--- config.mk ---
export PLATFORM = ihp-sg13g2
export DESIGN_NAME = decode_stage_hz
export DESIGN_NICKNAME = d
export VERILOG_FILES = /design/src/rtl/decode_stage_hz.sv
export SDC_FILE = /design/constraint.sdc
export NUM_CORES = 2
export LEC_CHECK = 0
export ABC_AREA = 1
export BUFFER_PORTS_ARGS = -buffer_cell sg13g2_buf_2
export CORE_MARGIN = 25
export CORE_UTILIZATION = 40
export DETAILED_ROUTE_END_ITERATION = 7
export GPL_TIMING_DRIVEN = 0
export HOLD_SLACK_MARGIN = 0.06
export PLACE_DENSITY = 0.62
export SLEW_MARGIN = 15
export SYNTH_ARGS = -nofsm -noshare
export SYNTH_HDL_FRONTEND = slang
export SYNTH_SLANG_ARGS = --single-unit
--- constraint.sdc ---
create_clock -name clk_i -period 3.83 [get_ports clk_i]
set_input_delay 0.5745 -clock clk_i [delete_from_list [all_inputs] [get_ports clk_i]]
set_output_delay 0.5745 -clock clk_i [all_outputs]
set_load 0.05 [all_outputs]
--- src/rtl/decode_stage_hz.sv ---
// -----------------------------------------------------------------------------
// decode_stage_hz
//   Instruction decode stage. Holds the IF/ID pipeline register (stall/flush),
//   the register file with optional same-cycle write-back bypass, branch-operand
//   forwarding from M and WB, load-use / branch hazard detection and beq/bne
//   resolution in ID.
//
// Ports
//   clk_i, rst_ni                 clock, async active-low reset
//   instr_if, pc_plus4_if,        fetch-side instruction, PC+4, valid
//   valid_if
//   flush_i                       external IF/ID flush (exception/redirect)
//   branch_i, branch_ne_i         control-unit branch decode of ID instruction
//   ex_*, m_*                     downstream destination/writeback/load flags
//   alu_out_im                    M-stage ALU result (branch forwarding)
//   wb_dst_i, wb_regwrite_i,      register-file write port
//   res_iwb
//   op_o, funct_o, rs_o, rt_o,    decoded instruction fields
//   rd_o
//   rd1_o, rd2_o                  register read data for rs/rt
//   sign_imm_o, se_shamt_o        sign-extended immediate / shift amount
//   pc_branch_o                   branch target
//   branch_taken_o                branch resolved taken this cycle
//   stall_o                       hold PC and IF/ID, bubble into EX
//   valid_o                       ID instruction valid and not stalled
// -----------------------------------------------------------------------------
module decode_stage_hz #(
    parameter int XLEN      = 32,
    parameter int NREGS     = 32,
    parameter bit BYPASS_WB = 1'b1,
    localparam int AW       = $clog2(NREGS)
) (
    input  logic            clk_i,
    input  logic            rst_ni,
    input  logic [31:0]     instr_if,
    input  logic [XLEN-1:0] pc_plus4_if,
    input  logic            valid_if,
    input  logic            flush_i,
    input  logic            branch_i,
    input  logic            branch_ne_i,
    input  logic [AW-1:0]   ex_dst_i,
    input  logic            ex_regwrite_i,
    input  logic            ex_memtoreg_i,
    input  logic [AW-1:0]   m_dst_i,
    input  logic            m_regwrite_i,
    input  logic            m_memtoreg_i,
    input  logic [XLEN-1:0] alu_out_im,
    input  logic [AW-1:0]   wb_dst_i,
    input  logic            wb_regwrite_i,
    input  logic [XLEN-1:0] res_iwb,
    output logic [5:0]      op_o,
    output logic [5:0]      funct_o,
    output logic [AW-1:0]   rs_o,
    output logic [AW-1:0]   rt_o,
    output logic [AW-1:0]   rd_o,
    output logic [XLEN-1:0] rd1_o,
    output logic [XLEN-1:0] rd2_o,
    output logic [XLEN-1:0] sign_imm_o,
    output logic [XLEN-1:0] se_shamt_o,
    output logic [XLEN-1:0] pc_branch_o,
    output logic            branch_taken_o,
    output logic            stall_o,
    output logic            valid_o
);

    logic [31:0]     instr_q;
    logic [XLEN-1:0] pc4_q;
    logic            valid_q;
    logic [XLEN-1:0] rf_q [NREGS];

    logic            flush_ifid;
    logic            wb_wr;
    logic            ex_hit;
    logic            m_hit;
    logic            lw_stall;
    logic            br_stall;
    logic            eq;
    logic [XLEN-1:0] fwd_a;
    logic [XLEN-1:0] fwd_b;

    // A taken branch squashes the wrong-path instruction fetched behind it.
    assign flush_ifid = flush_i | branch_taken_o;

    // IF/ID register: flush beats stall, stall beats load.
    always_ff @(posedge clk_i or negedge rst_ni) begin
        if (!rst_ni) begin
            instr_q <= '0;
            pc4_q   <= '0;
            valid_q <= 1'b0;
        end else if (flush_ifid) begin
            instr_q <= '0;
            valid_q <= 1'b0;
        end else if (!stall_o) begin
            instr_q <= instr_if;
            pc4_q   <= pc_plus4_if;
            valid_q <= valid_if;
        end
    end

    assign wb_wr = wb_regwrite_i && (wb_dst_i != '0);

    // r0 is never written so it stays at its reset value of zero.
    always_ff @(posedge clk_i or negedge rst_ni) begin
        if (!rst_ni) begin
            for (int i = 0; i < NREGS; i++) begin
                rf_q[i] <= '0;
            end
        end else if (wb_wr) begin
            rf_q[wb_dst_i] <= res_iwb;
        end
    end

    assign op_o    = instr_q[31:26];
    assign funct_o = instr_q[5:0];
    assign rs_o    = instr_q[21 +: AW];
    assign rt_o    = instr_q[16 +: AW];
    assign rd_o    = instr_q[11 +: AW];

    assign sign_imm_o  = XLEN'($signed(instr_q[15:0]));
    assign se_shamt_o  = XLEN'($signed(instr_q[10:6]));
    assign pc_branch_o = pc4_q + (sign_imm_o << 2);

    // Read ports return zero for r0 and while the ID slot holds a bubble.
    always_comb begin
        rd1_o = '0;
        if (valid_q && (rs_o != '0)) begin
            if (BYPASS_WB && wb_wr && (wb_dst_i == rs_o)) rd1_o = res_iwb;
            else                                          rd1_o = rf_q[rs_o];
        end
    end

    always_comb begin
        rd2_o = '0;
        if (valid_q && (rt_o != '0)) begin
            if (BYPASS_WB && wb_wr && (wb_dst_i == rt_o)) rd2_o = res_iwb;
            else                                          rd2_o = rf_q[rt_o];
        end
    end

    // Branch comparator operands. A load in M has no data yet, so it is not
    // a forwarding source; the hazard unit stalls on it instead.
    always_comb begin
        fwd_a = rd1_o;
        if (rs_o != '0) begin
            if (m_regwrite_i && !m_memtoreg_i && (m_dst_i == rs_o)) fwd_a = alu_out_im;
            else if (wb_regwrite_i && (wb_dst_i == rs_o))         fwd_a = res_iwb;
        end
    end

    always_comb begin
        fwd_b = rd2_o;
        if (rt_o != '0) begin
            if (m_regwrite_i && !m_memtoreg_i && (m_dst_i == rt_o)) fwd_b = alu_out_im;
            else if (wb_regwrite_i && (wb_dst_i == rt_o))         fwd_b = res_iwb;
        end
    end

    assign ex_hit = (ex_dst_i != '0) && ((ex_dst_i == rs_o) || (ex_dst_i == rt_o));
    assign m_hit  = (m_dst_i  != '0) && ((m_dst_i  == rs_o) || (m_dst_i  == rt_o));

    assign lw_stall = ex_memtoreg_i && ex_hit;
    assign br_stall = branch_i && ((ex_regwrite_i && ex_hit) || (m_memtoreg_i && m_hit));
    assign stall_o  = valid_q && (lw_stall || br_stall);

    assign eq             = (fwd_a == fwd_b);
    assign branch_taken_o = valid_q && branch_i && !stall_o && (branch_ne_i ? !eq : eq);
    assign valid_o        = valid_q && !stall_o;

endmodule
==> results by group <==
Floorplan
  • DIE HEIGHT: 601.9 microns
  • Core ar.: 302000 sq um
  • N_taps: 0
  • Die extent in x: 601.9 microns
  • DIE AREA: 362300 sq um
  • FP Rows: 145
  • Initial Utilization: 40.34%
  • Num ports: 344

Cells and area
  • Fillers: 17880
  • Final core utilization: 48.45%
  • Nets: 10580
  • Sequential cell area: 51790 sq um
  • Non-Filler Instances: 10440
  • Area Overhead vs Synth: 20.11%
  • Finished Cell Area: 146300 sq um
  • Multi-input logic area: 54380 sq um
  • Fraction of layout cells with a size suffix above 1: 16.19%

Synth
  • Post-synth top area share: 42.50%
  • Post-synthesis mux area share: 0.04468%
  • Largest family of logic cells by synthesized area: simple AND/OR/NAND/NOR gates
  • XOR/XNOR share of the synthesized area: 0.9413%
  • Synth area leaders: dfrbpq_1 (43%), nand2_1 (12%), o21ai_1 (12%), a21oi_1 (8.1%), nand3_1 (5.4%)
  • Syn nets: 8964
  • Avg Cell Area, Syn: 13.83 sq um
  • Yosys top cell by area: dfrbpq_1
  • Complex-gate fraction of the synthesized area: 20.79%
  • Top cell types by occurrence after synthesis: nand2_1 (1953), o21ai_1 (1557), a21oi_1 (1084), dfrbpq_1 (1057), nand3_1 (728)
  • Yosys Warn Count: 1
  • Seq/Total Area, Yosys: 42.50%
  • Post-Syn Area: 121800 sq um
  • Simple-gate share of the synthesized area: 22.59%
  • Count leader, synth: nand2_1
  • Unique cell type count in the Yosys netlist: 37
  • Mapped Cells: 8810
  • Ys flop type: dfrbpq_1
  • Synth Register Bits: 1057

Route
  • Final wirelength: 743700 microns
  • Via Count: 92910
  • Initial DRC Count: 20690
  • Via/cell ratio: 8.899
  • DRT antenna net count: 0
  • Drt pass-1 iters: 8
  • Routed WL per cell: 71.23 microns
  • DRC Markers: 357

Setup path
  • CP max FO: 8
  • CP startpoint kind: flip-flop
  • Crit. End Element: primary output
  • Critical Path RT: 3260 ps
  • CP arrival: 4280 ps
  • CP Class: reg -> out

Place
  • Placed cell areas: 132000 sq um
  • Cell count after placement: 10120
  • PortBufs: 332
  • RD Place Congestion: 0.8945
  • Hpwl dp: 602300 microns

Power
  • Pwr/cell area: 261.3 nW/um^2
  • Leakage: 10750 nW
  • Final Power: 38.23 mW
  • Maximum vdd drop: 13.20 mV

Clock tree
  • Clk buf depth: 4
  • Worst-Skew Late Latency: 490 ps
  • Clk pin slew, worst setup/hold paths: 20 ps
  • CTS Buf Count: 182
  • Root Buffer: buf_16
  • Htree depth: 5
  • CTS sink cnt: 1057
  • CTS tree: built
  • CTS Hold Buffers Added: 0

Timing
  • Final period utilization: 126.7%
  • Peak Freq: 0.2061 GHz
  • Slew headroom: 49.99%
  • Crit path time final: 4852 ps
  • Max-slew violation count: 0
  • Final Worst Setup Slack: -1022 ps
  • Max-fanout violation count: 3
  • Post-Route Setup TNS: -31400 ps
  • # setup viols final: 77
  • Worst slew pin tran: 1254 ps
  • RSZ-0062 raised after global routing: yes
  • Clock Skew: 47.39 ps
  • Final Hold Fails: 0

Global route
  • First-pass GRT wire length: 914800 microns
  • Initial antenna violation count: 4
  • Pin count of the biggest net entering global routing: 17
  • GRT overflow: 0
  • Vias in the first global route: 77650
  • Tot GR Track Use: 25.19%

Min path
  • Min-Delay Path Class: in -> reg

Job
  • Maxcap violations: 0

Outcome
  • Status: finished, violations left
  • Failing checks: design-rule violations, max-fanout violations, negative setup slack
## layout by cell type (no fill, tap or decap), drive strengths merged
| cell type | instances |
|---|---|
| inv | 626 |
| nor2b | 45 |
| buf | 2524 |
| dfrbpq | 1057 |
| o21ai | 1557 |
| mux2 | 3 |
| nand3b | 17 |
| a21o | 13 |
| xor2 | 31 |
| a221oi | 6 |
| nor3 | 53 |
| or2 | 10 |
| nand3 | 728 |
| a21oi | 1097 |
| xnor2 | 48 |
| antennanp | 11 |
| nand2 | 2094 |
| nor4 | 4 |
| nand4 | 108 |
| and3 | 2 |
| nor2 | 140 |
| a22oi | 86 |
| nand2b | 170 |
| and2 | 10 |
## worst max-delay path, cell delays in order, from the launching register on
cell and delay, ps:
dfrbpq_2 190, buf_8 70, buf_8 90, buf_2 210, buf_4 290, buf_2 240
buf_2 360, nand3_1 170, nand3_1 110, nand3_1 250, nand2_2 180, a21oi_1 140
nand2_2 120, nand3_1 90, a21oi_1 100, xnor2_1 110, nor3_2 140, nand2_2 70
nor2_2 60, nand3_1 80, nand2b_1 60, nand3_1 70, buf_2 120, buf_16 90
buf_16 70, buf_16 70, inv_8 30, buf_16 70
## flip-flops by register name (all words and copies together), names as in the netlist
| register | count |
|---|---|
| rf_q | 992 |
| instr_q | 32 |
| pc4_q | 32 |
| valid_q | 1 |
## path summary, 6_finish.rpt
path                                               from                       to  slack (ps)  cells after the start
worst max-delay path            instr_q[21]$_DFFE_PN0P_           branch_taken_o       -1020                     27
worst min-delay path                            flush_i      valid_q$_DFFE_PN0P_         270                      2
worst max register to register  instr_q[21]$_DFFE_PN0P_  instr_q[17]$_DFFE_PN0P_        -650                     29
worst min register to register    rf_q[423]$_DFFE_PN0P_    rf_q[423]$_DFFE_PN0P_         280                      2
max in group asynchronous                        rst_ni    rf_q[637]$_DFFE_PN0P_        1300                      7
min in group asynchronous                        rst_ni    rf_q[316]$_DFFE_PN0P_        1070                      4
## where the power goes
part / internal, mW / switching (mW)
clock network: 7.15 / 3.75
registers: 17.5 / 1.50
logic: 2.51 / 5.78
## per-layer routing
| metal | GRT usage, % | wire, microns | vias up |
|---|---|---|---|
| Metal1 | - | - | 33440 |
| Metal2 | 42.72 | 223100 | 40940 |
| Metal3 | 35.85 | 258300 | 11930 |
| Metal4 | 15.46 | 161600 | 6601 |
| Metal5 | 8.022 | 100700 | - |
## cells by family after synthesis
group	count (synthesis)
mux	3
flops	1057
buf+inv	1531
compound gates	2759
simple gates	3381
xor+xnor	79
## what timing repair did
action | in CTS | in global routing
endpoints found under the hold margin | 0 | 0
gates resized for setup | 855 | 109
setup buffers | 84 | 35
pin swaps | 92 | 59
endpoints found under the setup margin | 132 | 103
## stage by stage
stage / worst slack (ps) / hold WS [ps]
global route: -822.9 / 165.8
CTS: -754.4 / 184.4
detailed placement: -2821 / 280.8
global placement: -11240 / 275.9
finish: -1022 / 266.4
floorplan: 797.6 / 263.4
## layout make-up
class	instances	area share (%)
clock inverters	1	0.003720
plain buffers	906	8.899
flip-flops and latches	1057	35.39
inverters	625	2.423
multi-input cells	6222	37.17
clock buffers	188	5.828
repair buffers	1430	10.25
diodes	11	0.04092
Power figures use the tool's default switching activity.
